This run uses the ASAP7 PDK with modified .lib files. The gates' delay, capacitance and power values were changed, so the results differ from those of the original ASAP7. The other PDK files (.lef, .gds, wire RC) are unchanged.

--- src/rtl/lives_controller.sv ---
// rtl/lives_controller.sv - player lives, death animation and respawn invulnerability FSM (optional blink: INVULN_BLINK_EN)
module lives_controller #(
  parameter int LIVES_INIT    = 3,
  parameter int DYING_FRAMES  = 60,
  parameter int INVULN_FRAMES = 120
) (
  input  logic       Clk,
  input  logic       Reset,
  input  logic       frame_tick,
  input  logic [1:0] gameState,
  input  logic       hit,
  output logic [2:0] lives,
  output logic       playerDead,
  output logic       player_active,
  output logic       invuln,
  output logic       player_visible
);

  typedef enum logic [2:0] {
    IDLE   = 3'd0,
    ALIVE  = 3'd1,
    DYING  = 3'd2,
    INVULN = 3'd3,
    OUT    = 3'd4
  } state_t;

  localparam logic [1:0] GS_PLAY     = 2'b01;
  localparam logic [7:0] DYING_LAST  = 8'(DYING_FRAMES - 1);
  localparam logic [7:0] INVULN_LAST = 8'(INVULN_FRAMES - 1);
  localparam logic [2:0] LIVES_LOAD  = 3'(LIVES_INIT);

  state_t     state;
  state_t     state_nxt;
  logic [7:0] count;
  logic [7:0] count_nxt;
  logic [2:0] lives_nxt;
  logic       invuln_vis;

  // Visibility while invulnerable: blink on bit 2 of the frame count, or steady on
`ifdef INVULN_BLINK_EN
  assign invuln_vis = ~count_nxt[2];
`else
  assign invuln_vis = 1'b1;
`endif

  // Next-state logic; leaving Play overrides everything, including a same-cycle hit
  always_comb begin
    state_nxt = state;
    count_nxt = count;
    lives_nxt = lives;
    if (gameState != GS_PLAY) begin
      state_nxt = IDLE;
      count_nxt = '0;
    end else begin
      case (state)
        IDLE: begin
          lives_nxt = LIVES_LOAD;
          state_nxt = INVULN;
          count_nxt = '0;
        end
        ALIVE: begin
          // The counter is idle in ALIVE, so a tick coinciding with a hit is never counted
          count_nxt = '0;
          if (hit) begin
            state_nxt = DYING;
            lives_nxt = (lives != 3'd0) ? lives - 3'd1 : 3'd0;
          end
        end
        DYING: begin
          if (frame_tick) begin
            if (count == DYING_LAST) begin
              count_nxt = '0;
              state_nxt = (lives == 3'd0) ? OUT : INVULN;
            end else begin
              count_nxt = count + 8'd1;
            end
          end
        end
        INVULN: begin
          if (frame_tick) begin
            if (count == INVULN_LAST) begin
              count_nxt = '0;
              state_nxt = ALIVE;
            end else begin
              count_nxt = count + 8'd1;
            end
          end
        end
        OUT: begin
          count_nxt = '0;
        end
        default: begin
          state_nxt = IDLE;
          count_nxt = '0;
        end
      endcase
    end
  end

  // State, counter, lives and all outputs registered together so they change on the same edge
  always_ff @(posedge Clk or posedge Reset) begin
    if (Reset) begin
      state          <= IDLE;
      count          <= '0;
      lives          <= '0;
      playerDead     <= 1'b0;
      player_active  <= 1'b0;
      invuln         <= 1'b0;
      player_visible <= 1'b0;
    end else begin
      state          <= state_nxt;
      count          <= count_nxt;
      lives          <= lives_nxt;
      playerDead     <= (state_nxt == OUT);
      player_active  <= (state_nxt == ALIVE) || (state_nxt == INVULN);
      invuln         <= (state_nxt == INVULN);
      player_visible <= (state_nxt == ALIVE) || ((state_nxt == INVULN) && invuln_vis);
    end
  end

endmodule

--- config.mk ---
export PLATFORM = asap7
export DESIGN_NAME = lives_controller
export DESIGN_NICKNAME = d
export VERILOG_FILES = /design/src/rtl/lives_controller.sv
export SDC_FILE = /design/constraint.sdc
export NUM_CORES = 1
export LEC_CHECK = 0
export BUFFER_PORTS_ARGS = -buffer_cell BUFx4_ASAP7_75t_R
export CAP_MARGIN = 20
export CORE_MARGIN = 1
export CORE_UTILIZATION = 61
export CORNER = TC
export DETAILED_ROUTE_END_ITERATION = 8
export HOLD_SLACK_MARGIN = 10.0
export PLACE_DENSITY = 0.84
export SYNTH_ARGS = -nofsm -noshare
export SYNTH_HDL_FRONTEND = slang
export SYNTH_SLANG_ARGS = --single-unit
export TC_NLDM_LIB_FILES = /design/modified/asap7sc7p5t_AO_RVT_TT_nldm_211120.lib /design/modified/asap7sc7p5t_INVBUF_RVT_TT_nldm_220122.lib /design/modified/asap7sc7p5t_OA_RVT_TT_nldm_211120.lib /design/modified/asap7sc7p5t_SIMPLE_RVT_TT_nldm_211120.lib /design/modified/asap7sc7p5t_SEQ_RVT_TT_nldm_220123.lib
--- constraint.sdc ---
# times in ps, capacitances in fF
create_clock -name Clk -period 1000 [get_ports Clk]
set_input_delay 200 -clock Clk [delete_from_list [all_inputs] [get_ports Clk]]
set_output_delay 200 -clock Clk [all_outputs]
set_load 0.5 [all_outputs]
--- asap7_excerpts/config.mk ---
# Some lines of asap7/config.mk
# A value set with ?= is a default, which the design's own settings replace.
export DONT_USE_CELLS          = *x1p*_ASAP7* *xp*_ASAP7*
export DONT_USE_CELLS          += SDF* ICG*
export MIN_ROUTING_LAYER       ?= M2
export MIN_CLK_ROUTING_LAYER   ?= M4
export MAX_ROUTING_LAYER       ?= M7
--- asap7_excerpts/tech.lef ---
# Some lines of asap7/lef/asap7_tech_1x_201209.lef
LAYER M2
  TYPE ROUTING ;
  DIRECTION HORIZONTAL ;
  WIDTH 0.018 ;
  PITCH 0.045 0.036 ;
END M2
LAYER M3
  TYPE ROUTING ;
  DIRECTION VERTICAL ;
  PITCH 0.036 ;
  WIDTH 0.018 ;
END M3
LAYER M4
  TYPE ROUTING ;
  DIRECTION HORIZONTAL ;
  PITCH 0.048 ;
  WIDTH 0.024 ;
END M4
LAYER M5
  TYPE ROUTING ;
  DIRECTION VERTICAL ;
  PITCH 0.048 ;
  WIDTH 0.024 ;
END M5
LAYER M6
  TYPE ROUTING ;
  DIRECTION HORIZONTAL ;
  PITCH 0.064 ;
  WIDTH 0.032 ;
END M6
LAYER M7
  TYPE ROUTING ;
  DIRECTION VERTICAL ;
  PITCH 0.064 ;
  WIDTH 0.032 ;
  TYPE ROUTING ;
  DIRECTION VERTICAL ;
END M7
# Some lines of asap7/lef/asap7sc7p5t_28_R_1x_220121a.lef
SITE asap7sc7p5t
  CLASS CORE ;
  SIZE 0.054 BY 0.270 ;
END asap7sc7p5t
--- asap7_excerpts/setRC.tcl ---
# Some lines of asap7/setRC.tcl
# kohm/um and fF/um, for estimates until the routed wires are extracted.
set_layer_rc -layer M2 -resistance 4.62311E-02 -capacitance 1.84542E-01
set_layer_rc -layer M3 -resistance 3.63251E-02 -capacitance 1.53955E-01
set_layer_rc -layer M4 -resistance 2.03083E-02 -capacitance 1.89434E-01
set_layer_rc -layer M5 -resistance 1.93005E-02 -capacitance 1.71593E-01
set_layer_rc -layer M6 -resistance 1.18619E-02 -capacitance 1.76146E-01
set_layer_rc -layer M7 -resistance 1.25311E-02 -capacitance 1.47030E-01
set_wire_rc -signal -resistance 3.23151E-02 -capacitance 1.73323E-01
set_wire_rc -clock -resistance 5.13971E-02 -capacitance 1.44549E-01
--- asap7_excerpts/modified/cells.lib ---
/* modified .lib: these are not the original PDK's values */
/* An excerpt, not the whole library; the values are the modified ones that the flow read. Cells:
   for some kinds of gate, the type with the most total area after synthesis (run 1). Some cells of
   the worst setup path after synthesis (run 1) are included. Some of that path's arcs have their
   delay table, with only the index points near the path's slews and loads. Where several tables fit
   an arc's edges, the slowest sets its delay; tables that set no delay on this path are left out.
   Further tables are examples, with their first few index points only. Units and nominal
   conditions, the same in each file, are given once. Everything else is left out. */
/* /design/modified/asap7sc7p5t_AO_RVT_TT_nldm_211120.lib (modified) */
library (asap7sc7p5t_AO_RVT_TT_nldm_211120) {
  delay_model : table_lookup;
  capacitive_load_unit (1,ff);
  leakage_power_unit : "1pW";
  time_unit : "1ps";
  voltage_unit : "1V";
  nom_voltage : 0.7;
  lu_table_template (delay_template_7x7_x1) {
    variable_1 : input_net_transition;
    variable_2 : total_output_net_capacitance;
  }
  power_lut_template (power_template_7x7_x1) {
    variable_1 : input_transition_time;
    variable_2 : total_output_net_capacitance;
  }
  cell (AO21x1_ASAP7_75t_R) {
    area : 0.08748;
    leakage_power () {
      value : 203.839;
    }
    pin (Y) {
      direction : output;
      function : "(A1 * A2) + (B)";
      timing () {
        related_pin : "A1";
        timing_sense : positive_unate;
        timing_type : combinational;
        cell_rise (delay_template_7x7_x1) {
          index_1 ("5, 10");
          index_2 ("0.72, 1.44");
          values ( \
            "19.8576, 23.7552", \
            "21.1771, 25.0728" \
          );
        }
      }
      internal_power () {
        related_pin : "B";
        when : "(!A1 * !A2)";
        rise_power (power_template_7x7_x1) {
          index_1 ("5, 10, 20");
          index_2 ("0.72, 1.44");
          values ( \
            "0.103093, 0.107229", \
            "0.0988502, 0.102752", \
            "0.0946927, 0.0979809" \
          );
        }
      }
    }
    pin (A1) {
      direction : input;
      capacitance : 0.517103;
    }
    pin (A2) {
      direction : input;
      capacitance : 0.530119;
    }
    pin (B) {
      direction : input;
      capacitance : 0.530785;
    }
  }
}
/* /design/modified/asap7sc7p5t_INVBUF_RVT_TT_nldm_220122.lib (modified) */
library (asap7sc7p5t_INVBUF_RVT_TT_nldm_211120) {
  lu_table_template (delay_template_7x7_x1) {
    variable_1 : input_net_transition;
    variable_2 : total_output_net_capacitance;
  }
  cell (BUFx2_ASAP7_75t_R) {
    area : 0.0729;
    leakage_power () {
      value : 338.336;
    }
    pin (Y) {
      direction : output;
      function : "A";
      timing () {
        related_pin : "A";
        timing_sense : positive_unate;
        timing_type : combinational;
        cell_rise (delay_template_7x7_x1) {
          index_1 ("5, 10, 20");
          index_2 ("1.44, 2.88");
          values ( \
            "17.3105, 20.6996", \
            "19.1276, 22.4455", \
            "22.4298, 25.7702" \
          );
        }
      }
    }
    pin (A) {
      direction : input;
      capacitance : 0.491537;
    }
  }
  cell (INVx1_ASAP7_75t_R) {
    area : 0.04374;
    leakage_power () {
      value : 104.364;
    }
    pin (Y) {
      direction : output;
      function : "!A";
      timing () {
        related_pin : "A";
        timing_sense : negative_unate;
        timing_type : combinational;
        cell_fall (delay_template_7x7_x1) {
          index_1 ("5, 10");
          index_2 ("2.88, 5.76, 11.52");
          values ( \
            "14.5167, 24.8903, 45.6683", \
            "16.4688, 26.8056, 47.4647" \
          );
        }
      }
    }
    pin (A) {
      direction : input;
      capacitance : 0.669522;
    }
  }
}
/* /design/modified/asap7sc7p5t_OA_RVT_TT_nldm_211120.lib (modified) */
library (asap7sc7p5t_OA_RVT_TT_nldm_211120) {
  lu_table_template (delay_template_7x7_x1) {
    variable_1 : input_net_transition;
    variable_2 : total_output_net_capacitance;
  }
  cell (OA21x2_ASAP7_75t_R) {
    area : 0.10206;
    leakage_power () {
      value : 302.297;
    }
    pin (Y) {
      direction : output;
      function : "(A1 * B) + (A2 * B)";
    }
    pin (A1) {
      direction : input;
      capacitance : 0.515856;
    }
    pin (A2) {
      direction : input;
      capacitance : 0.543949;
    }
    pin (B) {
      direction : input;
      capacitance : 0.532568;
    }
  }
  cell (OAI21x1_ASAP7_75t_R) {
    area : 0.11664;
    pin (Y) {
      direction : output;
      function : "(!A1 * !A2) + (!B)";
      timing () {
        related_pin : "B";
        timing_sense : negative_unate;
        timing_type : combinational;
        when : "(!A1 * A2)";
        cell_rise (delay_template_7x7_x1) {
          index_1 ("20, 40");
          index_2 ("0.72, 1.44");
          values ( \
            "15.7948, 19.2741", \
            "21.0108, 25.9676" \
          );
        }
      }
    }
    pin (A1) {
      direction : input;
      capacitance : 1.03453;
    }
    pin (A2) {
      direction : input;
      capacitance : 0.885822;
    }
    pin (B) {
      direction : input;
      capacitance : 1.16314;
    }
  }
}
/* /design/modified/asap7sc7p5t_SIMPLE_RVT_TT_nldm_211120.lib (modified) */
library (asap7sc7p5t_SIMPLE_RVT_TT_nldm_211120) {
  lu_table_template (delay_template_7x7_x1) {
    variable_1 : input_net_transition;
    variable_2 : total_output_net_capacitance;
  }
  power_lut_template (power_template_7x7_x1) {
    variable_1 : input_transition_time;
    variable_2 : total_output_net_capacitance;
  }
  cell (AND3x1_ASAP7_75t_R) {
    area : 0.08748;
    leakage_power () {
      value : 203.535;
    }
    pin (Y) {
      direction : output;
      function : "(A * B * C)";
      internal_power () {
        related_pin : "C";
        rise_power (power_template_7x7_x1) {
          index_1 ("5, 10");
          index_2 ("0.72, 1.44, 2.88");
          values ( \
            "0.0855733, 0.0893062, 0.0933183", \
            "0.0827593, 0.0863211, 0.0903573" \
          );
        }
      }
    }
    pin (A) {
      direction : input;
      capacitance : 0.454111;
    }
    pin (B) {
      direction : input;
      capacitance : 0.425822;
    }
    pin (C) {
      direction : input;
      capacitance : 0.425263;
    }
  }
  cell (AND3x2_ASAP7_75t_R) {
    area : 0.10206;
    pin (Y) {
      direction : output;
      function : "(A * B * C)";
      timing () {
        related_pin : "C";
        timing_sense : positive_unate;
        timing_type : combinational;
        cell_rise (delay_template_7x7_x1) {
          index_1 ("20, 40");
          index_2 ("1.44, 2.88");
          values ( \
            "46.8423, 53.1754", \
            "51.6121, 58.0174" \
          );
        }
      }
    }
    pin (A) {
      direction : input;
      capacitance : 0.454653;
    }
    pin (B) {
      direction : input;
      capacitance : 0.42412;
    }
    pin (C) {
      direction : input;
      capacitance : 0.449768;
    }
  }
  cell (NAND2x1_ASAP7_75t_R) {
    area : 0.08748;
    leakage_power () {
      value : 171.523;
    }
    pin (Y) {
      direction : output;
      function : "(!A) + (!B)";
      timing () {
        related_pin : "A";
        timing_sense : negative_unate;
        timing_type : combinational;
        cell_rise (delay_template_7x7_x1) {
          index_1 ("5, 10");
          index_2 ("0.72, 1.44");
          values ( \
            "17.9524, 23.0804", \
            "20.92, 26.2164" \
          );
        }
      }
    }
    pin (A) {
      direction : input;
      capacitance : 0.792146;
    }
    pin (B) {
      direction : input;
      capacitance : 0.792265;
    }
  }
  cell (NOR2x1_ASAP7_75t_R) {
    area : 0.08748;
    leakage_power () {
      value : 171.511;
    }
    pin (Y) {
      direction : output;
      function : "(!A * !B)";
      timing () {
        related_pin : "A";
        timing_sense : negative_unate;
        timing_type : combinational;
        cell_rise (delay_template_7x7_x1) {
          index_1 ("5, 10, 20");
          index_2 ("0.72, 1.44");
          values ( \
            "16.4282, 21.3944", \
            "19.0897, 24.0951", \
            "23.3154, 28.8851" \
          );
        }
      }
    }
    pin (A) {
      direction : input;
      capacitance : 0.941278;
    }
    pin (B) {
      direction : input;
      capacitance : 0.956149;
    }
  }
  cell (OR3x1_ASAP7_75t_R) {
    area : 0.08748;
    leakage_power () {
      value : 133.362;
    }
    pin (Y) {
      direction : output;
      function : "(A) + (B) + (C)";
    }
    pin (A) {
      direction : input;
      capacitance : 0.591509;
    }
    pin (B) {
      direction : input;
      capacitance : 0.553062;
    }
    pin (C) {
      direction : input;
      capacitance : 0.553348;
    }
  }
  cell (OR4x1_ASAP7_75t_R) {
    area : 0.10206;
    pin (Y) {
      direction : output;
      function : "(A) + (B) + (C) + (D)";
      timing () {
        related_pin : "D";
        timing_sense : positive_unate;
        timing_type : combinational;
        cell_fall (delay_template_7x7_x1) {
          index_1 ("40, 80");
          index_2 ("0.72, 1.44");
          values ( \
            "73.034, 79.9483", \
            "81.3589, 88.4892" \
          );
        }
      }
    }
    pin (A) {
      direction : input;
      capacitance : 0.596175;
    }
    pin (B) {
      direction : input;
      capacitance : 0.551855;
    }
    pin (C) {
      direction : input;
      capacitance : 0.547777;
    }
    pin (D) {
      direction : input;
      capacitance : 0.567232;
    }
  }
  cell (OR5x1_ASAP7_75t_R) {
    area : 0.11664;
    pin (Y) {
      direction : output;
      function : "(A) + (B) + (C) + (D) + (E)";
      timing () {
        related_pin : "B";
        timing_sense : positive_unate;
        timing_type : combinational;
        cell_fall (delay_template_7x7_x1) {
          index_1 ("10, 20, 40");
          index_2 ("0.72, 1.44, 2.88");
          values ( \
            "70.287, 78.0101, 90.3184", \
            "73.8944, 81.6255, 93.9469", \
            "81.3557, 88.9792, 101.29" \
          );
        }
      }
    }
    pin (A) {
      direction : input;
      capacitance : 0.516661;
    }
    pin (B) {
      direction : input;
      capacitance : 0.469667;
    }
    pin (C) {
      direction : input;
      capacitance : 0.468006;
    }
    pin (D) {
      direction : input;
      capacitance : 0.468636;
    }
    pin (E) {
      direction : input;
      capacitance : 0.505944;
    }
  }
  cell (TIEHIx1_ASAP7_75t_R) {
    area : 0.04374;
    leakage_power () {
      value : 2.05179;
    }
    pin (H) {
      direction : output;
      function : "1";
    }
  }
  cell (XNOR2x2_ASAP7_75t_R) {
    area : 0.16038;
    leakage_power () {
      value : 489.632;
    }
    pin (Y) {
      direction : output;
      function : "(A * B) + (!A * !B)";
      timing () {
        related_pin : "A";
        timing_sense : positive_unate;
        timing_type : combinational;
        when : "B";
        cell_rise (delay_template_7x7_x1) {
          index_1 ("5, 10, 20");
          index_2 ("1.44, 2.88, 5.76");
          values ( \
            "27.2598, 31.8603, 39.7608", \
            "28.6971, 33.297, 41.199", \
            "31.4956, 36.0803, 43.9529" \
          );
        }
      }
    }
    pin (A) {
      direction : input;
      capacitance : 1.0991;
    }
    pin (B) {
      direction : input;
      capacitance : 1.06259;
    }
  }
}
/* /design/modified/asap7sc7p5t_SEQ_RVT_TT_nldm_220123.lib (modified) */
library (asap7sc7p5t_SEQ_RVT_TT_nldm_220123) {
  lu_table_template (delay_template_7x7) {
    variable_1 : input_net_transition;
    variable_2 : total_output_net_capacitance;
  }
  power_lut_template (passive_power_template_7x1) {
    variable_1 : input_transition_time;
  }
  cell (DFFASRHQNx1_ASAP7_75t_R) {
    area : 0.37908;
    leakage_power () {
      value : 600.194;
    }
    pin (QN) {
      direction : output;
      function : "IQN";
      timing () {
        related_pin : "CLK";
        timing_sense : non_unate;
        timing_type : rising_edge;
        cell_rise (delay_template_7x7) {
          index_1 ("5, 10");
          index_2 ("0.72, 1.44, 2.88");
          values ( \
            "56.4146, 62.1199, 71.5018", \
            "58.3118, 64.0152, 73.4034" \
          );
        }
      }
    }
    pin (CLK) {
      direction : input;
      capacitance : 0.388835;
      internal_power () {
        when : "(!D * !RESETN * !SETN * !QN)";
        rise_power (passive_power_template_7x1) {
          index_1 ("5, 10");
          values ( \
            "0.291045, 0.287878" \
          );
        }
      }
    }
    pin (D) {
      direction : input;
      capacitance : 0.47181;
    }
    pin (RESETN) {
      direction : input;
      capacitance : 0.621424;
    }
    pin (SETN) {
      direction : input;
      capacitance : 0.906738;
    }
    ff (IQN,IQNN) {
      clear : "!SETN";
      clocked_on : "CLK";
      next_state : "!D";
      preset : "!RESETN";
    }
  }
}
(results with the modified .lib)
Cells and area after synthesis (run 1), for the excerpt's cell types

Instances and area:

| library cell                  | count | area of all instances (µm²) |
|---|---|---|
| DFFASRHQNx1                   | 15    | 5.686 |
| AO21x1                        | 9     | 0.787 |
| AND3x1                        | 8     | 0.700 |
| INVx1                         | 16    | 0.700 |
| OR3x1                         | 8     | 0.700 |
| OA21x2                        | 5     | 0.510 |
| OR4x1                         | 4     | 0.408 |
| OAI21x1                       | 3     | 0.350 |
| XNOR2x2                       | 2     | 0.321 |
| BUFx2                         | 4     | 0.292 |
| NAND2x1                       | 3     | 0.262 |
| NOR2x1                        | 3     | 0.262 |
| OR5x1                         | 2     | 0.233 |
| AND3x2                        | 2     | 0.204 |
| TIEHIx1                       | 1     | 0.044 |
| types not in the excerpt (12) | 26    | 2.639 |
| total                         | 111   | 14.099 |

Worst setup path after synthesis (run 1), arc by arc

No wires, ideal clock.

Kind: input -> register
Input arrival: 200.0 ps

Arc by arc:

| library cell | pins   | edge in and out | input slew (ps) | fanout | load (fF) | arc delay (ps) |
|---|---|---|---|---|---|---|
| INVx1        | A -> Y | rise -> fall    | 0.0             | 6      | 3.45      | 14.6 |
| OR5x1        | B -> Y | fall -> fall    | 27.2            | 3      | 1.72      | 86.7 |
| OR4x1        | D -> Y | fall -> fall    | 40.4            | 1      | 1.16      | 77.4 |
| OAI21x1      | B -> Y | fall -> rise    | 29.4            | 1      | 0.45      | 16.7 |
| AND3x2       | C -> Y | rise -> rise    | 21.1            | 1      | 0.47      | 42.8 |

Data arrival time: 438.2 ps
Data required time: 973.0 ps
Slack: 534.8 ps

(results with the modified .lib)
==> flow_summary.json, run 1 <==
{
  "worst_path_max_delay_cell": "OR5x1",
  "overflow": 0,
  "ant_nets": 0,
  "cts-root-buf": "BUFx2",
  "start_kind": "primary input",
  "wl_per_cell_microns": 1.476,
  "drtIter0Drc": 38,
  "grt_pass1_vias": 1002,
  "area_growth_pct": 19.23,
  "htreeDepth": 1,
  "critPathMaxStageDelay_ps": 90,
  "synth_compound_area_frac": 0.1789,
  "place_congestion": 0.4969,
  "routed.top_layer": "M5",
  "hold_ws_ps": 65.34,
  "ys_ff_latch": 15,
  "routed_wl_microns": 251,
  "io_pins": 13,
  "num_vias": 1101,
  "worstHoldPathCells": 1,
  "path_max_fanout": 6,
  "grt_max_degree": 16,
  "wl_m2_microns": 88,
  "die_y_microns": 6.807,
  "setup_viol": 0,
  "p_leak_nw": 24.26,
  "tightest_slew_ps": 119.6,
  "cp.required_ps": 1022,
  "cts_tree": "built",
  "fin_crit_ps": 457.1,
  "ys_seq_area_frac": 0.4033,
  "cts_setup_buffers": 0,
  "max-slew-margin-rel": 0.6262,
  "ir_drop_v": 0.001324,
  "synth_comb_area_leader": "simple AND/OR/NAND/NOR gates",
  "coreArea_sq_um": 21.81,
  "final_nets": 143,
  "fin_ws_ps": 542.9,
  "design.die.area_sq_um": 46.34,
  "rsz0062_at_grt": "no",
  "critPathArrivalTime_ps": 479,
  "slew_violations": 0,
  "finalCritPeriodShare": 0.4571,
  "clk_latency_ps": 41,
  "p_per_area_nw_per_um2": 2117,
  "m4_length_microns": 31,
  "netlist_instances": 111,
  "vias_per_cell": 6.476,
  "firstDrtPassIters": 2,
  "clock_sinks": 15,
  "diodes": 0,
  "finalHoldViolations": 0,
  "synthXorXnorAreaFrac": 0.02275,
  "r2r_cells": 5,
  "rows": 17,
  "mostFrequentLayoutCells": "INVx1 (16), DFFASRHQNx1 (15), TIEHIx1 (15)",
  "criticalPathCategory": "in -> reg",
  "layout-drive-gt1-share": 0.2794,
  "cts_made_buffers": 3,
  "grt_pass1_wl_microns": 427,
  "post_synth_fa_ha_maj_area_fraction": 0,
  "grt_usage": 0.07404,
  "yosys_warnings": 1,
  "initial_utilization": 0.6464,
  "drc": 0,
  "clkTransAtPathRegs_ps": 23,
  "fillers": 116,
  "wl_m3_microns": 124,
  "crit_path_cell_trace": "BUFx4 > INVx1 > OR5x1 > OR4x1 > OAI21x1 > AND3x2",
  "final_common_cell": "INVx1",
  "worst_setup_path_end_kind": "register",
  "maxCapViolations": 0,
  "cts_buffer_depth": 2,
  "synth_simple_gate_area_share": 0.3040,
  "fin_setup_tns_ps": 0,
  "portBuffers": 12,
  "min_path_type": "reg -> reg",
  "skew_ps": 2.694,
  "dp_hpwl_microns": 193.4,
  "dp_slack_ps": 492.0,
  "die_w_microns": 6.807,
  "ctsHoldBuffers": 0,
  "timing.fmax_mhz": 2188,
  "run_status": "complete, no violations",
  "synth_cell_types": 27,
  "syn_area_sq_um": 14.10,
  "cts_resized": 0,
  "avgSynthCellArea_sq_um": 0.1270
}
==> critical path: cells and delay by family <==
family | cells | cell delay [ps]
AO/OA/AOI/OAI | 1 | 18
buffers and inverters | 2 | 43
AND/OR/NAND/NOR | 3 | 217
==> where the power goes <==
| part | internal (mW) | switching [mW] |
|---|---|---|
| Sequential | 0.0133 | 0.00113 |
| Combinational | 0.00625 | 0.00384 |
| Clock | 0.00625 | 0.00476 |
| Total | 0.0258 | 0.00973 |
==> synthesized netlist by cell type <==
library cell  number  area [sq um]
OR4x1              4        0.4082
INVx3              1       0.07290
BUFx4f             1        0.1166
OR3x1              8        0.6998
OA21x2             5        0.5103
TIEHIx1            1       0.04374
OA22x2             1        0.1458
OR2x2              3        0.2624
AND3x1             8        0.6998
AND3x2             2        0.2041
AND5x1             1        0.1166
AO21x1             9        0.7873
XNOR2x2            2        0.3208
AND4x1             6        0.6124
NOR2x1             3        0.2624
DFFASRHQNx1       15         5.686
AO32x1             2        0.2333
AND2x2             6        0.5249
AOI21x1            2        0.2333
AO221x1            1        0.1458
INVx2              1       0.05832
INVx1             16        0.6998
OA211x2            1        0.1166
OAI21x1            3        0.3499
NAND2x1            3        0.2624
OR5x1              2        0.2333
BUFx2              4        0.2916
==> per-stage QoR <==
| step | util | total power, mW | std cells | cell area, sq um |
|---|---|---|---|---|
| 6_report | 0.7707 | 0.03558 | 170 | 16.81 |
| 5_1_grt | 0.7707 | 0.03672 | 170 | 16.81 |
| 4_1_cts | 0.7707 | 0.03564 | 170 | 16.81 |
| 3_5_place_dp | 0.7574 | 0.02488 | 166 | 16.52 |
| 3_3_place_gp | 0.7574 | 0.02464 | 166 | 16.52 |
| 2_1_floorplan | - | 0.02130 | 125 | 14.71 |
==> routing by layer <==
metal	vias up	track usage
M1	422	-
M2	577	0.1648
M3	92	0.1498
M4	10	0.02669
M5	0	0.02049
M6	0	0
M7	-	0
==> final timing paths <==
| path | to | slack [ps] | from |
|---|---|---|---|
| worst max-delay path | playerDead | 543 | frame_tick |
| worst min-delay path | lives[2] | 65 | lives[2] |
| worst max register to register | playerDead | 564 | count[0] |
| worst min register to register | lives[2] | 65 | lives[2] |
| max in group asynchronous | state[0] | 787 | Reset |
| min in group asynchronous | count[4] | 187 | Reset |
==> layout make-up <==
type,instances,area [sq um],area share
Timing Repair Buffer,12,1.225,0.07285
Clock buffer,4,0.2916,0.01735
Sequential cell,15,5.686,0.3382
Tie cell,15,0.6561,0.03903
Tap cell,34,0.9914,0.05898
Inverter,18,0.8311,0.04944
Multi-Input combinational cell,72,7.130,0.4241
==> state kept, by name (all words and copies together) (netlist names) <==
name / flops
state: 2
playerDead: 1
lives: 3
invuln: 1
count: 8
==> kinds of logic after synthesis <==
kind of cell,after synthesis
AOI/OAI and AO/OA,24
xor gates and xnor gates,2
buffers and inverters,23
DFF,15
and+or+nand+nor,46
other,1
Note: power is estimated with default switching activity, not from simulation.
==> run 2: changes to the inputs <==
--- a/config.mk
+++ b/config.mk
@@ -5,14 +5,15 @@
 export SDC_FILE = /design/constraint.sdc
 export NUM_CORES = 1
 export LEC_CHECK = 0
+export ABC_AREA = 1
 export BUFFER_PORTS_ARGS = -buffer_cell BUFx4_ASAP7_75t_R
 export CAP_MARGIN = 20
 export CORE_MARGIN = 1
-export CORE_UTILIZATION = 61
+export CORE_UTILIZATION = 52
 export CORNER = TC
 export DETAILED_ROUTE_END_ITERATION = 8
 export HOLD_SLACK_MARGIN = 10.0
-export PLACE_DENSITY = 0.84
+export PLACE_DENSITY = 0.76
 export SYNTH_ARGS = -nofsm -noshare
 export SYNTH_HDL_FRONTEND = slang
 export SYNTH_SLANG_ARGS = --single-unit
==> constraint.sdc (replaced) <==
# times in ps, capacitances in fF
create_clock -name Clk -period 410 [get_ports Clk]
set_input_delay 82 -clock Clk [delete_from_list [all_inputs] [get_ports Clk]]
set_output_delay 82 -clock Clk [all_outputs]
set_load 0.5 [all_outputs]
(results with the modified .lib)
==> run 2 against run 1 <==
Compared with the run above: die area is 23% higher; via count shrank 3.7%; highest routed layer unchanged; largest power group unchanged; clock skew rose by 0.29 ps; largest cell class unchanged.
==> flow_summary.json, run 2 <==
{
  "run_status": "complete, no violations",
  "grt_pass1_vias": 992,
  "synth_common_cells": "INVx1 (24), DFFASRHQNx1 (15), AOI21x1 (13)",
  "cts_made_buffers": 3,
  "critPathLaunch": "playerDead",
  "synthFlopType": "DFFASRHQNx1",
  "clk_latency_ps": 42,
  "multi_input_area_sq_um": 9.069,
  "avgSynthCellArea_sq_um": 0.1366,
  "grt_usage": 0.05582,
  "setup_viol": 0,
  "ctsHoldBuffers": 0,
  "place_congestion": 0.5006,
  "htreeDepth": 1,
  "instances_no_fill": 189,
  "finalCritPeriodShare": 0.8813,
  "initial_utilization": 0.5373,
  "start_kind": "register",
  "portBuffers": 12,
  "io_pins": 13,
  "overflow": 0,
  "clkTransAtPathRegs_ps": 25,
  "largestRegisters": "count: 8 flops, lives: 3 flops, state: 2 flops",
  "design.die.area_sq_um": 56.90,
  "fillers": 161,
  "maxCapViolations": 0,
  "p_per_area_nw_per_um2": 3939,
  "dpl.cell_count": 185,
  "cts_resized": 0,
  "netlist_instances": 117,
  "rrSetupSlack_ps": 49,
  "final_nets": 156,
  "routed_wl_microns": 244,
  "synth_area_leaders": "DFFASRHQNx1 (36%), AOI21x1 (9.5%), INVx1 (6.6%)",
  "grt_pass1_wl_microns": 405,
  "drc": 0,
  "ant_nets": 0,
  "cts_tree": "built",
  "finalHoldViolations": 0,
  "worst_setup_path_end_kind": "register",
  "synth_top_area_frac": 0.3558,
  "r2r_start": "playerDead",
  "mostFrequentLayoutCells": "INVx1 (24), DFFASRHQNx1 (15), TIEHIx1 (15)",
  "synthArstFlopShare": 1.000,
  "layout-drive-gt1-share": 0.2886,
  "skew_ps": 2.980,
  "final_util": 0.6544,
  "ys_seq_area_frac": 0.3558,
  "timing.fmax_mhz": 2768,
  "report.power.total_mw": 0.07666,
  "min_path_type": "in -> async",
  "firstDrtPassIters": 3,
  "dp_slack_ps": 44.17,
  "regArea_sq_um": 5.686,
  "rsz0062_at_grt": "no",
  "p_leak_nw": 28.05,
  "cts-root-buf": "BUFx2",
  "r2r_end": "count[3]",
  "regMostFlops": "count",
  "fin_ws_ps": 48.68,
  "wl_per_cell_microns": 1.291,
  "fin_crit_ps": 361.3,
  "synth_area_leader_cell": "DFFASRHQNx1",
  "diodes": 0,
  "ys_ff_latch": 15,
  "yosys_warnings": 1,
  "vias_per_cell": 5.608,
  "slew_violations": 0,
  "synth_cell_types": 26,
  "cts_buffer_depth": 2,
  "synthMostInstantiatedCell": "INVx1",
  "final_common_cell": "INVx1",
  "fin_setup_tns_ps": 0,
  "cp.required_ps": 432,
  "tightest_slew_ps": 121.3,
  "max-slew-margin-rel": 0.6210,
  "ir_drop_v": 0.002433,
  "rows": 20,
  "endpoint": "count[3]",
  "dp_hpwl_microns": 213.9,
  "area_growth_pct": 21.80,
  "drtIter0Drc": 9,
  "coreArea_sq_um": 29.74,
  "criticalPathCategory": "reg -> reg",
  "path_max_fanout": 7,
  "die_w_microns": 7.543,
  "grt_max_degree": 16,
  "largest_register_ffs": 8,
  "die_y_microns": 7.543,
  "critPathArrivalTime_ps": 384,
  "clock_sinks": 15,
  "syn_area_sq_um": 15.98,
  "r2r_cells": 6,
  "cts_setup_buffers": 0,
  "num_vias": 1060
}
==> run 2: cell types whose count changed after synthesis, sizes merged, moves of 5 or more <==
| cell | change |
|---|---|
| AND3 | -5 |
| AND4 | -6 |
| AO21 | -7 |
| INV | +7 |
| NAND2 | +6 |
| AOI21 | +11 |
| NOR2 | +9 |
| OR3 | -6 |
==> run 2: area by class of cell <==
cell class                 instances  share of cell area
sequential                        15              0.2921
tap                               40             0.05993
inverter                          25             0.05693
clock buffer                       4             0.01498
multi-input combinational         75              0.4659
tie                               15             0.03371
timing repair buffer              15             0.07640
==> run 2: cells by family after synthesis <==
group           synth area share
simple gates              0.2801
compound gates            0.2363
buf+inv                  0.07391
flops                     0.3558
xor+xnor                 0.05109
other cells             0.002737
==> run 2: stage by stage <==
step           area [sq um]  hold WS [ps]
2_1_floorplan         16.59         68.08
3_3_place_gp          19.17         70.52
3_5_place_dp          19.17         72.54
4_1_cts               19.46         69.39
5_1_grt               19.46         68.61
6_report              19.46         68.50
==> run 2: worst min path at each step <==
stage / endpoint / slack, ps / depth (start not counted)
global route: count[2] / 69 / 2
CTS: count[2] / 69 / 2
floorplan: lives[1] / 68 / 1
detailed placement: lives[1] / 73 / 1
finish: count[2] / 69 / 2
global placement: lives[1] / 71 / 1
==> run 2: per-layer routing <==
layer	track usage	wire (microns)	vias up
M7	0	0	-
M6	0	0	0
M5	0.03010	13	0
M4	0.01797	19	13
M3	0.1118	121	45
M2	0.1140	90	581
M1	-	-	421
==> run 2: critical path, cell delays in order (launching register included) <==
cell and delay, ps:
DFFASRHQNx1 90, NAND2x1 56, NOR2x2 47, NAND2x2 64, AND2x4 50, XOR2x1 15
AOI21x1 19
==> run 2: report_power, final <==
group	leakage [nW]	internal (mW)	switching, mW
registers	4.73	0.0304	0.00114
logic	22.6	0.00904	0.00877
clock network	0.677	0.0152	0.0120
